==> src/rtl/legv8_mc_control.sv <==
// legv8_mc_control: multi-cycle LEGv8 control sequencer.
// Sequence: FETCH -> DECODE -> EXEC [-> MEM [-> WB]] -> FETCH.
// Unknown opcodes park the sequencer in TRAP (sticky illegal) until reset.
// Optional feature macro: LEGV8_CU_BCOND_EN decodes and evaluates B.cond.
// Without it, B.cond is an unknown opcode and traps.
// Memory handshake: mem_req is raised with mem_sel/mem_we stable and held
// until a cycle with mem_ack=1, which completes the transfer in that cycle.
// mem_ack is ignored in any state that is not requesting.
module legv8_mc_control #(
  parameter int DATA_W = 64,
  parameter int FS_W   = 5
) (
  input  logic              clk,
  input  logic              rst_n,
  input  logic [31:0]       inst,
  input  logic              mem_ack,
  input  logic [3:0]        flags,
  input  logic              zero,
  output logic              mem_req,
  output logic              mem_we,
  output logic              mem_sel,
  output logic              ir_ld,
  output logic              pc_ld,
  output logic              pc_sel,
  output logic [4:0]        DA,
  output logic [4:0]        AA,
  output logic [4:0]        BA,
  output logic [DATA_W-1:0] const_out,
  output logic [FS_W-1:0]   FS,
  output logic              WR,
  output logic              SFL,
  output logic              En_K,
  output logic              En_ALU,
  output logic              Cin,
  output logic              illegal
);

  typedef enum logic [2:0] {
    S_FETCH  = 3'd0,
    S_DECODE = 3'd1,
    S_EXEC   = 3'd2,
    S_MEM    = 3'd3,
    S_WB     = 3'd4,
    S_TRAP   = 3'd5
  } state_t;

  typedef enum logic [4:0] {
    OP_ADD, OP_SUB, OP_ADDS, OP_SUBS, OP_AND, OP_ANDS, OP_ORR, OP_EOR,
    OP_LSL, OP_LSR, OP_ADDI, OP_SUBI, OP_ANDI, OP_ORRI, OP_EORI,
    OP_LDUR, OP_STUR, OP_B, OP_CBZ, OP_CBNZ, OP_BCOND, OP_BAD
  } op_t;

  localparam logic [4:0] FS_AND = 5'b00000;
  localparam logic [4:0] FS_ORR = 5'b00100;
  localparam logic [4:0] FS_EOR = 5'b01100;
  localparam logic [4:0] FS_ADD = 5'b01000;
  localparam logic [4:0] FS_SUB = 5'b01001;
  localparam logic [4:0] FS_LSL = 5'b10000;
  localparam logic [4:0] FS_LSR = 5'b10100;

  state_t            state_q, state_d;
  logic [31:0]       ir_q, ir_d;
  op_t               op;
  logic [4:0]        fs_code;
  logic [DATA_W-1:0] const_ext;
  logic              taken;
  logic              is_alu, is_k, is_mem, is_branch, is_stur, is_sub;
  logic              sets_flags, rb_from_rt, fields_on;

  // State register and instruction register.
  always_ff @(posedge clk or negedge rst_n) begin
    if (!rst_n) begin
      state_q <= S_FETCH;
      ir_q    <= '0;
    end else begin
      state_q <= state_d;
      ir_q    <= ir_d;
    end
  end

  // Opcode decode from the latched IR (11-bit opcode field, wildcards for
  // the shorter I/B/CB opcode formats).
  always_comb begin
    op = OP_BAD;
    casez (ir_q[31:21])
      11'b10001011000: op = OP_ADD;
      11'b11001011000: op = OP_SUB;
      11'b10101011000: op = OP_ADDS;
      11'b11101011000: op = OP_SUBS;
      11'b10001010000: op = OP_AND;
      11'b11101010000: op = OP_ANDS;
      11'b10101010000: op = OP_ORR;
      11'b11001010000: op = OP_EOR;
      11'b11010011011: op = OP_LSL;
      11'b11010011010: op = OP_LSR;
      11'b1001000100?: op = OP_ADDI;
      11'b1101000100?: op = OP_SUBI;
      11'b1001001000?: op = OP_ANDI;
      11'b1011001000?: op = OP_ORRI;
      11'b1101001000?: op = OP_EORI;
      11'b11111000010: op = OP_LDUR;
      11'b11111000000: op = OP_STUR;
      11'b000101?????: op = OP_B;
      11'b10110100???: op = OP_CBZ;
      11'b10110101???: op = OP_CBNZ;
`ifdef LEGV8_CU_BCOND_EN
      11'b01010100???: op = OP_BCOND;
`endif
      default:         op = OP_BAD;
    endcase
  end

  assign is_alu     = op inside {OP_ADD, OP_SUB, OP_ADDS, OP_SUBS, OP_AND, OP_ANDS,
                                 OP_ORR, OP_EOR, OP_LSL, OP_LSR, OP_ADDI, OP_SUBI,
                                 OP_ANDI, OP_ORRI, OP_EORI};
  assign is_k       = op inside {OP_ADDI, OP_SUBI, OP_ANDI, OP_ORRI, OP_EORI,
                                 OP_LSL, OP_LSR};
  assign is_mem     = op inside {OP_LDUR, OP_STUR};
  assign is_stur    = (op == OP_STUR);
  assign is_branch  = op inside {OP_B, OP_CBZ, OP_CBNZ, OP_BCOND};
  assign is_sub     = op inside {OP_SUB, OP_SUBS, OP_SUBI};
  assign sets_flags = op inside {OP_ADDS, OP_SUBS, OP_ANDS};
  assign rb_from_rt = op inside {OP_STUR, OP_CBZ, OP_CBNZ};

  // ALU function select per opcode; memory ops use ADD for address calc.
  always_comb begin
    fs_code = FS_AND;
    case (op)
      OP_ADD, OP_ADDS, OP_ADDI, OP_LDUR, OP_STUR: fs_code = FS_ADD;
      OP_SUB, OP_SUBS, OP_SUBI:                   fs_code = FS_SUB;
      OP_AND, OP_ANDS, OP_ANDI:                   fs_code = FS_AND;
      OP_ORR, OP_ORRI:                            fs_code = FS_ORR;
      OP_EOR, OP_EORI:                            fs_code = FS_EOR;
      OP_LSL:                                     fs_code = FS_LSL;
      OP_LSR:                                     fs_code = FS_LSR;
      default:                                    fs_code = FS_AND;
    endcase
  end

  // Immediate extraction and extension by instruction format.
  always_comb begin
    const_ext = '0;
    case (op)
      OP_ADDI, OP_SUBI, OP_ANDI, OP_ORRI, OP_EORI:
        const_ext = DATA_W'(ir_q[21:10]);
      OP_LSL, OP_LSR:
        const_ext = DATA_W'(ir_q[15:10]);
      OP_LDUR, OP_STUR:
        const_ext = DATA_W'($signed(ir_q[20:12]));
      OP_B:
        const_ext = DATA_W'($signed({ir_q[25:0], 2'b00}));
      OP_CBZ, OP_CBNZ, OP_BCOND:
        const_ext = DATA_W'($signed({ir_q[23:5], 2'b00}));
      default:
        const_ext = '0;
    endcase
  end

  // Branch resolution; flags are {N,Z,C,V}.
  always_comb begin
    taken = 1'b0;
    case (op)
      OP_B:    taken = 1'b1;
      OP_CBZ:  taken = zero;
      OP_CBNZ: taken = ~zero;
`ifdef LEGV8_CU_BCOND_EN
      OP_BCOND: begin
        case (ir_q[3:0])
          4'h0:    taken = flags[2];
          4'h1:    taken = ~flags[2];
          4'h2:    taken = flags[1];
          4'h3:    taken = ~flags[1];
          4'h4:    taken = flags[3];
          4'h5:    taken = ~flags[3];
          4'h6:    taken = flags[0];
          4'h7:    taken = ~flags[0];
          4'h8:    taken = flags[1] & ~flags[2];
          4'h9:    taken = ~(flags[1] & ~flags[2]);
          4'hA:    taken = (flags[3] == flags[0]);
          4'hB:    taken = (flags[3] != flags[0]);
          4'hC:    taken = ~flags[2] & (flags[3] == flags[0]);
          4'hD:    taken = ~(~flags[2] & (flags[3] == flags[0]));
          default: taken = 1'b1;
        endcase
      end
`endif
      default: taken = 1'b0;
    endcase
  end

`ifndef LEGV8_CU_BCOND_EN
  logic unused_flags;
  assign unused_flags = ^flags;
`endif

  assign fields_on = state_q inside {S_DECODE, S_EXEC, S_MEM, S_WB};

  // Next-state and Moore outputs; ir_ld and the STUR completion pc_ld
  // follow mem_ack within the requesting cycle.
  always_comb begin
    state_d   = state_q;
    ir_d      = ir_q;
    mem_req   = 1'b0;
    mem_we    = 1'b0;
    mem_sel   = 1'b0;
    ir_ld     = 1'b0;
    pc_ld     = 1'b0;
    pc_sel    = 1'b0;
    DA        = '0;
    AA        = '0;
    BA        = '0;
    const_out = '0;
    FS        = '0;
    WR        = 1'b0;
    SFL       = 1'b0;
    En_K      = 1'b0;
    En_ALU    = 1'b0;
    Cin       = 1'b0;
    illegal   = 1'b0;

    if (fields_on) begin
      DA        = ir_q[4:0];
      AA        = ir_q[9:5];
      BA        = rb_from_rt ? ir_q[4:0] : ir_q[20:16];
      const_out = const_ext;
      FS        = FS_W'(fs_code);
    end

    case (state_q)
      S_FETCH: begin
        mem_req = 1'b1;
        if (mem_ack) begin
          ir_ld   = 1'b1;
          ir_d    = inst;
          state_d = S_DECODE;
        end
      end
      S_DECODE: begin
        state_d = (op == OP_BAD) ? S_TRAP : S_EXEC;
      end
      S_EXEC: begin
        if (is_alu) begin
          En_ALU  = 1'b1;
          WR      = 1'b1;
          En_K    = is_k;
          SFL     = sets_flags;
          Cin     = is_sub;
          pc_ld   = 1'b1;
          state_d = S_FETCH;
        end else if (is_mem) begin
          En_K    = 1'b1;
          state_d = S_MEM;
        end else if (is_branch) begin
          pc_ld   = 1'b1;
          pc_sel  = taken;
          state_d = S_FETCH;
        end else begin
          state_d = S_TRAP;
        end
      end
      S_MEM: begin
        // Keep the address computation on the ALU while the access is pending.
        En_K    = 1'b1;
        mem_req = 1'b1;
        mem_sel = 1'b1;
        mem_we  = is_stur;
        if (mem_ack) begin
          pc_ld   = is_stur;
          state_d = is_stur ? S_FETCH : S_WB;
        end
      end
      S_WB: begin
        WR      = 1'b1;
        pc_ld   = 1'b1;
        state_d = S_FETCH;
      end
      S_TRAP: begin
        illegal = 1'b1;
      end
      default: begin
        state_d = S_FETCH;
      end
    endcase
  end

endmodule

==> config.mk <==
export PLATFORM = ihp-sg13g2
export DESIGN_NAME = legv8_mc_control
export DESIGN_NICKNAME = d
export VERILOG_FILES = /design/src/rtl/legv8_mc_control.sv
export SDC_FILE = /design/constraint.sdc
export NUM_CORES = 1
export LEC_CHECK = 0
export ABC_AREA = 1
export BUFFER_PORTS_ARGS = -buffer_cell sg13g2_buf_2
export CAP_MARGIN = 20
export CELL_PAD_IN_SITES_DETAIL_PLACEMENT = 0
export CELL_PAD_IN_SITES_GLOBAL_PLACEMENT = 1
export CORE_AREA = 18 18 135 138
export CTS_CLUSTER_SIZE = 5
export DETAILED_ROUTE_END_ITERATION = 10
export DIE_AREA = 0 0 153 156
export GPL_TIMING_DRIVEN = 0
export PLACE_DENSITY_LB_ADDON = 0.2
export SYNTH_ARGS = -nofsm -noshare
export SYNTH_HDL_FRONTEND = slang
export SYNTH_SLANG_ARGS = --single-unit
==> constraint.sdc <==
create_clock -name clk -period 3.3 [get_ports clk]
set_input_delay 0.825 -clock clk [delete_from_list [all_inputs] [get_ports clk]]
set_output_delay 0.825 -clock clk [all_outputs]
set_load 0.005 [all_outputs]
=== Word-level counts from Yosys, hierarchy flattened ===
Memories as Yosys holds them, arrays and structs flattened.
Cells that the tools add are included.

* Eq/ne operators: 48
* Multiplexer cells: 42
* Bitwise operators: 2
* Reductions and logical operators: 17

{| class="wikitable"
|+ Operators by type and width
! operator !! number
|-
| $pmux 64 s5 || 1
|-
| $eq 11x11->1 const B || 12
|-
| $pmux 5 s20 || 1
|-
| $mux 64 || 1
|-
| $eq 10x10->1 const B || 5
|-
| $eq 5x4->1 const B || 8
|-
| $eq 5x5->1 const B || 6
|-
| $mux 5 || 5
|-
| $mux 1 || 22
|-
| $mux 3 || 7
|-
| $eq 5x3->1 const B || 4
|-
| $eq 8x8->1 const B || 2
|-
| $pmux 3 s5 || 1
|-
| $reduce_bool 15->1 || 1
|-
| $eq 5x2->1 const B || 2
|-
| $reduce_bool 3->1 || 3
|-
| $reduce_bool 4->1 || 2
|-
| $reduce_bool 7->1 || 1
|-
| $eq 3x2->1 const B || 2
|-
| $eq 3x3->1 const B || 2
|-
| $eq 6x3->1 const B || 1
|-
| $pmux 1 s3 || 2
|-
| $reduce_or 2->1 || 3
|-
| $eq 5x1->1 const B || 1
|-
| 11 further kinds || 14
|}

* Register bits: 35
* ROM bits: 128
* Input port bits: 40
* Output and inout port bits: 96
* Word-level logic and storage cells: 112
* Memories: 1

{| class="wikitable"
|+ Memories
! name !! depth !! bits a word !! rd ports !! clocked after Yosys merged registers in !! wr ports !! RTL line !! source
|-
| (name not given) || 32 || 4 || 1 || 0 || 0 || 128 || <nowiki>case (op)</nowiki>
|}

=== Logic depth before layout (Yosys ltp) ===
Gate-level depths: netlist (run 1).

* Depth in word-level cells: 8
* Mapped depth: 14

=== Least setup slack after synthesis (run 1) ===
OpenSTA, ideal clock, no wires.

* Path kind: register to output
* Start: register ir_q[30]
* End: output const_out[28]
* Arrival: 1.594 ns
* Data required time: 2.475 ns
* Path slack: 0.881 ns
* Stages on the path, launching flop included: 10
* Path buffers: 1
* Cell sequence: dfrbpq_1 > nand2_2 > nor2_2 > nand4_1 > nor2_1 > inv_2 > o21ai_1 > a21oi_1 > nor2_1 > buf_1

* Word-level cells in the longest chain between the ends: 6
* Elaborated cells on any way between the ends: 40
* Classes of those cells: 33 x eq/ne; 3 x mux; 4 x reduce/logical

{| class="wikitable"
|+ RTL lines
! item !! RTL line !! source
|-
| from (decl) || 62 || <nowiki>logic [31:0] ir_q, ir_d;</nowiki>
|-
| from (signal assigned) || 77 || <nowiki>ir_q <= ir_d;</nowiki>
|-
| $eq 11x11->1 (tied with other cells) || 85 || <nowiki>casez (ir_q[31:21])</nowiki>
|-
| $pmux 5 s20 * || 85 ||
|-
| $eq 5x4->1 or $eq 5x5->1 (tied branches) || 143 || <nowiki>case (op)</nowiki>
|-
| $reduce_or 5->1 (tied with other cells) || 143 ||
|-
| $pmux 64 s5 * || 143 ||
|-
| $mux 64 * || 221 || <nowiki>if (fields_on) begin</nowiki>
|-
| to (decl) || 28 || <nowiki>output logic [DATA_W-1:0] const_out,</nowiki>
|}

Mark *: on every way between the ends. The rest lies on a longest branch, timed or not.

=== Final worst setup path (run 1) ===
* Start: register state_q[0]
* End: output const_out[41]

* Word-level cells in the longest chain between the ends: 3
* Elaborated cells on any way between the ends: 6
* Classes of those cells: 4 x eq/ne; 1 x mux; 1 x reduce/logical

{| class="wikitable"
|+ RTL lines
! item !! RTL line !! source
|-
| from (decl) || 61 || <nowiki>state_t state_q, state_d;</nowiki>
|-
| from (signal assigned) || 76 || <nowiki>state_q <= state_d;</nowiki>
|-
| $eq 3x1->1 (tied with other cells) || 196 || <nowiki>assign fields_on = state_q inside {S_DECODE, S_EXEC, S_MEM, S_WB};</nowiki>
|-
| $reduce_bool 4->1 * || 196 ||
|-
| $mux 64 * || 221 ||
|}

Marked as above.

==> impl_metrics.json, run 1 <==
{
  "min_from": "ir_q[3]",
  "dpl.hpwl_um": 13800,
  "fmax_mhz": 348,
  "dpl_cell_area_um2": 6590,
  "synth-seq-cells": 35,
  "drc": 0,
  "timing.slew.headroom": 0.902,
  "max_cap_viol_count": 0,
  "track_usage": 0.0938,
  "drv_slew": 0,
  "dpl.cell_count": 601,
  "synth_cell_types": 28,
  "via_per_inst": 5.57,
  "core.rowCount": 31,
  "ir_drop_v": 0.00845,
  "grt_max_degree": 9,
  "wl_um": 16400,
  "worstSetupStartpoint": "state_q[0]",
  "die_h_um": 156,
  "synth_area_um2": 5190,
  "tightest_slew_ns": 0.247,
  "skew_ns": 0.00536,
  "hold_path_class": "register to register",
  "path_clk_slew_ns": 0.04,
  "p_int_mw": 1.30,
  "fin_tns_setup_ns": 0,
  "hold_viol_final": 0,
  "crit_type": "register to output pin",
  "synth_seq_area_share": 0.331,
  "grt_pass1_vias": 3555,
  "dr_total_vias": 3432,
  "cts_buffers": 9,
  "cts_root_buffer": "buf_4",
  "drive_gt1_frac": 0.284,
  "taps": 0,
  "syn_nets": 480,
  "die_area_um2": 23900,
  "r2r-start": "state_q[0]",
  "final.period_utilization": 0.872,
  "p_comb_frac": 0.415,
  "p_sw_frac": 0.380,
  "ctsHoldBuffers": 0,
  "crit_path_start_kind": "register",
  "rsz0062_at_grt": "false",
  "crit_required_ns": 2.47,
  "cts_tree": "built",
  "powerDensity_nw_per_um2": 311,
  "htreeDepth": 3,
  "grt_overflow": 0,
  "drv_fanout": 0,
  "crit_fanout": 8,
  "status": "finished clean",
  "core_um2": 13700,
  "finalSetupViolCount": 0,
  "start_util": 0.379,
  "synth_cells": 440,
  "antenna_cells": 0,
  "syn_area_per_cell_um2": 11.8,
  "clk_latency_ns": 0.23,
  "yosysWarnings": 1,
  "die_w_um": 153,
  "portBuffers": 130,
  "wl_per_cell_um": 26.6,
  "area_growth_syn_to_layout_pct": 30.3,
  "cts.sinks": 35,
  "stdcell_count": 616,
  "io-pin-count": 136,
  "pwr-share-clk": 0.100,
  "grt_pass1_wl_um": 24800,
  "fin_crit_ns": 2.88,
  "p_leak_nw": 456,
  "detail-route-antenna-nets": 0,
  "gp_congestion": 0.580,
  "cp_data_arrival_time_ns": 2.05,
  "antenna_found_initial": 0,
  "p_sw_mw": 0.799,
  "cts_buffer_depth": 2,
  "pwr-share-seq": 0.485,
  "dr.pass1.iters": 4,
  "postLayoutCellArea_um2": 6760,
  "drt_iter0_markers": 218,
  "endpoint_kind": "output pin",
  "fin_nets": 653
}
[per-stage QoR]
stage                util  setup WS (ns)  hold WS (ns)  power (mW)
global placement    0.466          0.355         0.315        1.84
detailed placement  0.482          0.530         0.327        1.89
finish              0.494          0.423         0.337        2.10
floorplan               -          0.881         0.300        1.50
CTS                 0.494          0.267         0.341        2.11
global route        0.494          0.149         0.372        2.25
[worst max-delay path: stages (launching register included)]
cell and delay [ns]:
dfrbpq_1 0.21, inv_1 0.06, nor3_1 0.12, inv_1 0.09, nand3_1 0.06, buf_1 0.18, inv_1 0.15, buf_1 0.12
buf_1 0.16, nor2_1 0.13, buf_1 0.13, buf_1 0.11, buf_1 0.13, buf_1 0.09, buf_2 0.07
[sequential cells by signal, indices dropped and copies added (netlist names)]
signal and flops:
state_q 3, ir_q 32
[kinds of logic (layout without fill, tap and decap cells)]
| family | after synthesis | count (layout) | synth area share |
|---|---|---|---|
| and+or+nand+nor | 189 | 189 | 0.294 |
| buffers and inverters | 108 | 284 | 0.152 |
| AOI/OAI and AO/OA | 95 | 95 | 0.181 |
| DFF | 35 | 35 | 0.331 |
| muxes | 11 | 11 | 0.0385 |
| other | 1 | 1 | 0.00140 |
| xor gates and xnor gates | 1 | 1 | 0.00280 |
[layer usage]
layer / up-vias / routed length, um / track usage
Metal1: 1778 / - / -
Metal2: 1564 / 7720 / 0.218
Metal3: 88 / 7990 / 0.162
Metal4: 2 / 652 / 0.00296
Metal5: - / 1 / 0
[cell usage in the layout, fill, tap and decap left out, types with 3 or more instances in the layout]
cell and n:
nor2_1 62, nand2_1 69, inv_4 4, a22oi_1 11
o21ai_1 33, buf_4 10, inv_2 9, nand3_1 18
inv_1 44, nand2_2 8, nor2b_1 4, dfrbpq_1 35
buf_1 82, buf_2 132, mux2_1 11, nand2b_1 6
a221oi_1 10, a21oi_1 40, nor2_2 7, nor3_1 9
buf_8 3
[layout make-up]
type                    instances  area [um2]
clock buffers                   9         131
multi-input cells             296        2680
tie cells                       1        7.26
inverters                      52         321
flip-flops and latches         35        1710
clock inverters                 5        27.2
fillers                       901        6910
repair buffers                162        1410
plain buffers                  56         466
[repair_timing]
action | in CTS | in global routing
endpoints found under the setup margin | 0 | 2
gates resized for setup | 0 | 0
setup buffers | 0 | 1
[worst paths after layout]
kind	depth (start not counted)	to	slack, ns
setup / recovery	14	const_out[41]	0.42
hold / removal	2	ir_q[3]	0.34
setup reg to reg	8	ir_q[17]	1.76
hold reg to reg	2	ir_q[3]	0.34
max in group asynchronous	5	ir_q[19]	1.49
min in group asynchronous	2	ir_q[25]	1.00
[power by group through the flow]
stage | logic (mW) | registers [mW] | clock network (mW)
6_report | 0.872 | 1.02 | 0.210
3_5_place_dp | 0.868 | 1.03 | 0
4_1_cts | 0.872 | 1.02 | 0.216
3_3_place_gp | 0.820 | 1.02 | 0
5_1_grt | 0.977 | 1.05 | 0.231
2_1_floorplan | 0.533 | 0.963 | 0
[synthesized netlist by cell type]
library cell  number  area [um2]
nor2_1            62         450
nand2_2            8        87.1
dfrbpq_1          35        1710
xnor2_1            1        14.5
buf_8              3        70.8
a21oi_1           40         363
mux2_1            11         200
o21ai_1           33         299
buf_1             50         363
buf_4              1        14.5
buf_2              2        18.1
nand2b_1           6        54.4
nor2_2             7        76.2
a21o_1             1        12.7
inv_1             39         212
or2_1              1        9.07
nand3_1           18         163
and2_1             1        9.07
nor3_1             9        81.6
nand2_1           69         501
tielo              1        7.26
a22oi_1           11         119
nor2b_1            4        36.3
inv_2              9        65.3
inv_4              4        43.5
nor3_2             2        32.7
a221oi_1          10         145
nand4_1            2        21.8
Power figures use the tool's default switching activity.
==> inputs of run 2 (changes only) <==
--- a/config.mk
+++ b/config.mk
@@ -5,15 +5,14 @@
 export SDC_FILE = /design/constraint.sdc
 export NUM_CORES = 1
 export LEC_CHECK = 0
-export ABC_AREA = 1
 export BUFFER_PORTS_ARGS = -buffer_cell sg13g2_buf_2
 export CAP_MARGIN = 20
 export CELL_PAD_IN_SITES_DETAIL_PLACEMENT = 0
 export CELL_PAD_IN_SITES_GLOBAL_PLACEMENT = 1
-export CORE_AREA = 18 18 135 138
+export CORE_AREA = 18 18 131 134
 export CTS_CLUSTER_SIZE = 5
 export DETAILED_ROUTE_END_ITERATION = 10
-export DIE_AREA = 0 0 153 156
+export DIE_AREA = 0 0 149 152
 export GPL_TIMING_DRIVEN = 0
 export PLACE_DENSITY_LB_ADDON = 0.2
 export SYNTH_ARGS = -nofsm -noshare
==> run 2 against run 1 <==
  * Via count down 9.0%
  * Flip-flop and latch count unchanged
  * Synthesized cell count down 18%
  * Clock power up 4%
  * Design area down 1.4%
  * Global-route usage down 0.11 points
  * Highest routed layer is now Metal4
==> impl_metrics.json, run 2 <==
{
  "ctsHoldBuffers": 0,
  "grt_pass1_vias": 3269,
  "cts.sinks": 35,
  "die_h_um": 152,
  "antenna_found_initial": 0,
  "cts_root_buffer": "buf_4",
  "die_area_um2": 22600,
  "portBuffers": 130,
  "yosysWarnings": 1,
  "die_w_um": 149,
  "path_clk_slew_ns": 0.05,
  "synth_ff_type": "dfrbpq_1",
  "dpl.hpwl_um": 12700,
  "synth.largest_area_cell": "dfrbpq_1",
  "drv_slew": 0,
  "dr_wl_metal4_um": 595,
  "antenna_cells": 0,
  "status": "finished clean",
  "crit_required_ns": 2.47,
  "crit_type": "register to output pin",
  "synth_cell_types": 37,
  "max_cap_viol_count": 0,
  "drt_iter0_markers": 204,
  "stdcell_count": 545,
  "syn_nets": 401,
  "wl_metal3_um": 7200,
  "drive_gt1_frac": 0.303,
  "synth-seq-cells": 35,
  "gp_congestion": 0.549,
  "dp_slack_ns": 0.177,
  "slowest_delay_ns": 0.22,
  "fmax_mhz": 325,
  "tightest_slew_ns": 0.337,
  "cts_buffers": 9,
  "track_usage": 0.0927,
  "skew_ns": 0.00353,
  "dpl.cell_count": 530,
  "fin_ws_ns": 0.221,
  "busiest_layer": "Metal2",
  "dr.pass1.iters": 4,
  "start_util": 0.394,
  "grt_max_degree": 9,
  "cts_tree": "built",
  "cp_data_arrival_time_ns": 2.25,
  "htreeDepth": 3,
  "use_metal4": 0.000991,
  "synth.most_common_cell": "buf_1",
  "synth_area_um2": 5020,
  "timing.slew.headroom": 0.866,
  "fillers": 789,
  "top_register": "ir_q",
  "hold_path_class": "register to register",
  "clk_latency_ns": 0.23,
  "final_common_cell": "buf_2",
  "grt_overflow": 0,
  "largest_reg_flops": 32,
  "crit_fanout": 8,
  "endpoint_kind": "output pin",
  "top_regs": "ir_q: 32 flops, state_q: 3 flops",
  "drc": 0,
  "ys_top_cells_by_count": "48 x buf_1, 35 x dfrbpq_1, 32 x a21oi_1",
  "synth_seq_area_share": 0.342,
  "p_leak_nw": 414,
  "layout_common_cells": "137 x buf_2, 85 x buf_1, 35 x dfrbpq_1",
  "synth_top_area_frac": 0.342,
  "grtUsagemetal2": 0.228,
  "cpMaxStageDelayCell": "dfrbpq_1",
  "synth_area_leaders": "dfrbpq_1 34%, mux2_1 10%, buf_1 6.9%",
  "wirelength_metal2_um": 7790,
  "fin_tns_setup_ns": 0,
  "fin_crit_ns": 3.08,
  "rsz0062_at_grt": "false",
  "wl_um": 15600,
  "drv_fanout": 0,
  "dr_total_vias": 3123,
  "core_um2": 12700,
  "ir_drop_v": 0.00631,
  "io-pin-count": 136,
  "grt_pass1_wl_um": 23300,
  "taps": 0,
  "crit_path_start_kind": "register",
  "syn_area_per_cell_um2": 13.9,
  "cts_buffer_depth": 2,
  "via_per_inst": 5.73,
  "path_cells": "buf_16, buf_1, nand2_1, nor4_2, buf_1, buf_2, buf_2, buf_2, a21oi_2, a21oi_1, buf_2, buf_1, buf_1, buf_1, buf_2",
  "powerDensity_nw_per_um2": 320,
  "fin_nets": 582,
  "area_growth_syn_to_layout_pct": 32.8,
  "final.period_utilization": 0.933,
  "grtUsagemetal3": 0.149,
  "synth_cells": 361,
  "hold_viol_final": 0,
  "detail-route-antenna-nets": 0,
  "finalSetupViolCount": 0,
  "core.rowCount": 30,
  "wl_per_cell_um": 28.6
}
run 2: changes by cell type in the layout (fill, tap and decap cells not counted), moves of 6 or more:
cell,delta
a22oi_1,+6
nor2_1,-33
inv_1,-27
o21ai_1,-13
nand3_1,-12
inv_2,-9
and2_1,+16
nand2_2,-8
nand2_1,-39
mux2_1,+17
a21oi_1,-8
run 2: cell families (layout without fill, tap and decap cells):
kind of cell    Yosys count  after routing  synth area share
simple gates            135            135             0.239
compound gates           85             85             0.176
buf+inv                  73            257             0.127
flops                    35             35             0.342
mux                      29             29             0.105
xor+xnor                  3              3           0.00868
other cells               1              1           0.00145
run 2: what timing repair did:
item,4_1_cts,5_1_grt
setup buffers,1,0
resized for setup,1,3
setup endpoints to repair,8,17
pin swaps,1,0
run 2: critical path: cells and delay by family (launching register included):
family	cells	cell delay [ns]
compound gates	2	0.20
buf+inv	11	1.34
flops	1	0.22
simple gates	2	0.28
run 2: layer usage:
| layer | share of wire | up-vias |
|---|---|---|
| Metal1 | - | 1620 |
| Metal2 | 0.50 | 1418 |
| Metal3 | 0.46 | 85 |
| Metal4 | 0.038 | 0 |
| Metal5 | 0 | - |
run 2: final timing paths:
path                          start       endpoint  slack [ns]  cells past startpoint
max                        ir_q[31]  const_out[54]        0.22                     15
min                         ir_q[9]        ir_q[9]        0.36                      1
max reg2reg                ir_q[31]     state_q[2]        1.32                     12
min reg2reg                 ir_q[9]        ir_q[9]        0.36                      1
max in group asynchronous     rst_n       ir_q[16]        1.67                      4
min in group asynchronous     rst_n       ir_q[30]        0.81                      1
run 2: stage by stage:
stage	hold slack, ns	util	power, mW	instance area (um2)
floorplan	0.320	-	1.51	5020
global placement	0.338	0.486	1.84	6200
detailed placement	0.344	0.509	1.92	6480
CTS	0.358	0.523	2.14	6660
global route	0.377	0.523	2.27	6660
finish	0.357	0.523	2.13	6660
run 2: power breakdown:
group	internal (mW)	switching, mW	total (mW)
logic	0.445	0.450	0.895
registers	0.851	0.167	1.02
clock network	0.105	0.113	0.218
total	1.40	0.731	2.13
run 2: area by class of cell:
cell class                      instances  area (um2)  share of cell area
Multi-Input combinational cell        252        2670               0.400
Sequential cell                        35        1710               0.257
Timing Repair Buffer                  170        1480               0.221
Buffer                                 61         573              0.0861
Clock buffer                            9         131              0.0196
Inverter                               12        65.3             0.00981
Clock inverter                          5        27.2             0.00409
Tie cell                                1        7.26             0.00109
==> inputs of run 3 (changes only) <==
--- a/config.mk
+++ b/config.mk
@@ -14,7 +14,8 @@
 export DETAILED_ROUTE_END_ITERATION = 10
 export DIE_AREA = 0 0 149 152
 export GPL_TIMING_DRIVEN = 0
-export PLACE_DENSITY_LB_ADDON = 0.2
+export PLACE_DENSITY_LB_ADDON = 0.3
+export RECOVER_POWER = 50
 export SYNTH_ARGS = -nofsm -noshare
 export SYNTH_HDL_FRONTEND = slang
 export SYNTH_SLANG_ARGS = --single-unit
==> run 3 against run 2 <==
  * Die area did not move
  * Design area down 0.41%
  * Worst setup slack improved by 0.026 ns
==> impl_metrics.json, run 3 (same netlist as run 2, synthesis figures left out) <==
{
  "pwr-share-clk": 0.104,
  "p_sw_mw": 0.722,
  "ff2ff_setup_slack_ns": 1.33,
  "final_common_cell": "buf_2",
  "p_comb_frac": 0.414,
  "pwr-share-seq": 0.482,
  "final_util": 0.521,
  "area_growth_syn_to_layout_pct": 32.2,
  "skew_ns": 0.00860,
  "whs_ns": 0.357,
  "fmax_mhz": 327,
  "wl_per_cell_um": 28.3,
  "core.rowCount": 30,
  "cpMaxStageDelayCell": "dfrbpq_1",
  "grt_overflow": 0,
  "dp_slack_ns": 0.165,
  "final.period_utilization": 0.925,
  "gp_congestion": 0.530,
  "drive_gt1_frac": 0.283,
  "crit_type": "register to output pin",
  "antenna_cells": 0,
  "cts.sinks": 35,
  "critPathTopFamily": "buffers and inverters",
  "ir_drop_v": 0.00395,
  "portBuffers": 130,
  "grt_pass1_vias": 3323,
  "drt_iter0_markers": 300,
  "via_per_inst": 5.86,
  "antenna_found_initial": 0,
  "postLayoutCellArea_um2": 6630,
  "io-pin-count": 136,
  "worst-path-buf-inv": 11,
  "p_leak_nw": 415,
  "layout_common_cells": "128 x buf_2, 95 x buf_1, 35 x dfrbpq_1",
  "dr_total_vias": 3191,
  "hold_viol_final": 0,
  "r2r-end": "state_q[1]",
  "dpl_cell_area_um2": 6480,
  "drc": 0,
  "cts_root_buffer": "buf_4",
  "max_cap_viol_count": 0,
  "htreeDepth": 3,
  "fin_nets": 582,
  "hold_end": "ir_q[11]",
  "largest_reg_flops": 32,
  "powerDensity_nw_per_um2": 317,
  "path_clk_slew_ns": 0.04,
  "p_sw_frac": 0.343,
  "use_metal4": 0.00337,
  "drv_fanout": 0,
  "hold_path_class": "register to register",
  "rr_worst_depth": 12,
  "die_h_um": 152,
  "path_cells": "buf_8, buf_1, nand2b_1, nor4_2, buf_1, buf_2, buf_2, buf_2, a21oi_2, a21oi_1, buf_1, buf_1, buf_1, buf_1, buf_2",
  "fin_crit_ns": 3.05,
  "grtUsagemetal2": 0.227,
  "tightest_slew_ns": 0.303,
  "slowest_delay_ns": 0.18,
  "fin_ws_ns": 0.246,
  "holdPathStages": 1,
  "grt_max_degree": 9,
  "crit_fanout": 8,
  "status": "finished clean",
  "drv_slew": 0,
  "dpl.hpwl_um": 12600,
  "finalSetupViolCount": 0,
  "taps": 0,
  "timing.slew.headroom": 0.879,
  "detail-route-antenna-nets": 0,
  "die_w_um": 149,
  "start_util": 0.394,
  "ctsHoldBuffers": 0,
  "dr.pass1.iters": 4,
  "top_regs": "ir_q: 32 flops, state_q: 3 flops",
  "crit_required_ns": 2.47,
  "die_area_um2": 22600,
  "min_from": "ir_q[11]",
  "p_int_mw": 1.38,
  "grt_pass1_wl_um": 23300,
  "grtUsagemetal3": 0.148,
  "clk_latency_ns": 0.23,
  "wl_um": 15400,
  "core_um2": 12700,
  "cts_buffers": 9,
  "endpoint_kind": "output pin",
  "top_register": "ir_q",
  "busiest_layer": "Metal2",
  "worst_path_most_repeated_cell": "buf_1",
  "track_usage": 0.0926,
  "cts_buffer_depth": 2,
  "crit_path_start_kind": "register",
  "cp_data_arrival_time_ns": 2.23,
  "r2r-start": "ir_q[25]",
  "cts_tree": "built"
}
run 3: layout make-up:
class                      instances  area, um2
buffer                            61        557
clock buffer                       9        131
clock inverter                     5       27.2
fill                             789       6100
inverter                          12       65.3
multi-input combinational        252       2670
sequential                        35       1710
tie                                1       7.26
timing repair buffer             170       1460
run 3: stage by stage:
step           std cells  setup TNS, ns  power [mW]
2_1_floorplan        361              0        1.51
3_3_place_gp         491              0        1.84
3_5_place_dp         530              0        1.91
4_1_cts              544              0        2.13
5_1_grt              545      -0.000118        2.25
6_report             545              0        2.10
run 3: what timing repair did:
item,CTS,global route
endpoints found under the setup margin,16,34
endpoints found under the hold margin,0,0
setup buffers,0,1
resized for setup,2,5
pin swaps,0,1
run 3: how the worst max path moves through the flow:
stage                     startpoint             to  slack (ns)  cells after the start
final                       ir_q[30]  const_out[50]        0.25                     15
after global routing        ir_q[30]  const_out[31]     -0.0001                     15
after CTS                   ir_q[31]  const_out[50]        0.03                     15
after detailed placement    ir_q[31]  const_out[50]        0.16                     15
after global placement      ir_q[28]  const_out[55]        0.19                      8
after floorplan             ir_q[27]  const_out[28]        0.70                      7
run 3: power by group through the flow:
stage	logic, mW	clock network, mW	registers (mW)
floorplan	0.557	0	0.958
global placement	0.808	0	1.03
detailed placement	0.882	0	1.03
CTS	0.888	0.223	1.02
global route	0.965	0.244	1.04
finish	0.871	0.219	1.01
run 3: metal layers:
layer   part of all wire  wire length (um)
Metal2              0.48              7410
Metal3              0.46              7100
Metal4             0.054               839
Metal5            0.0028                43
run 3: worst reg2reg max path: cells and delay by family, from the launching register on:
| family | cells | stage delay, ns |
|---|---|---|
| flip-flops | 1 | 0.17 |
| AND/OR/NAND/NOR | 5 | 0.68 |
| AO/OA/AOI/OAI | 2 | 0.26 |
| buffers and inverters | 5 | 0.74 |
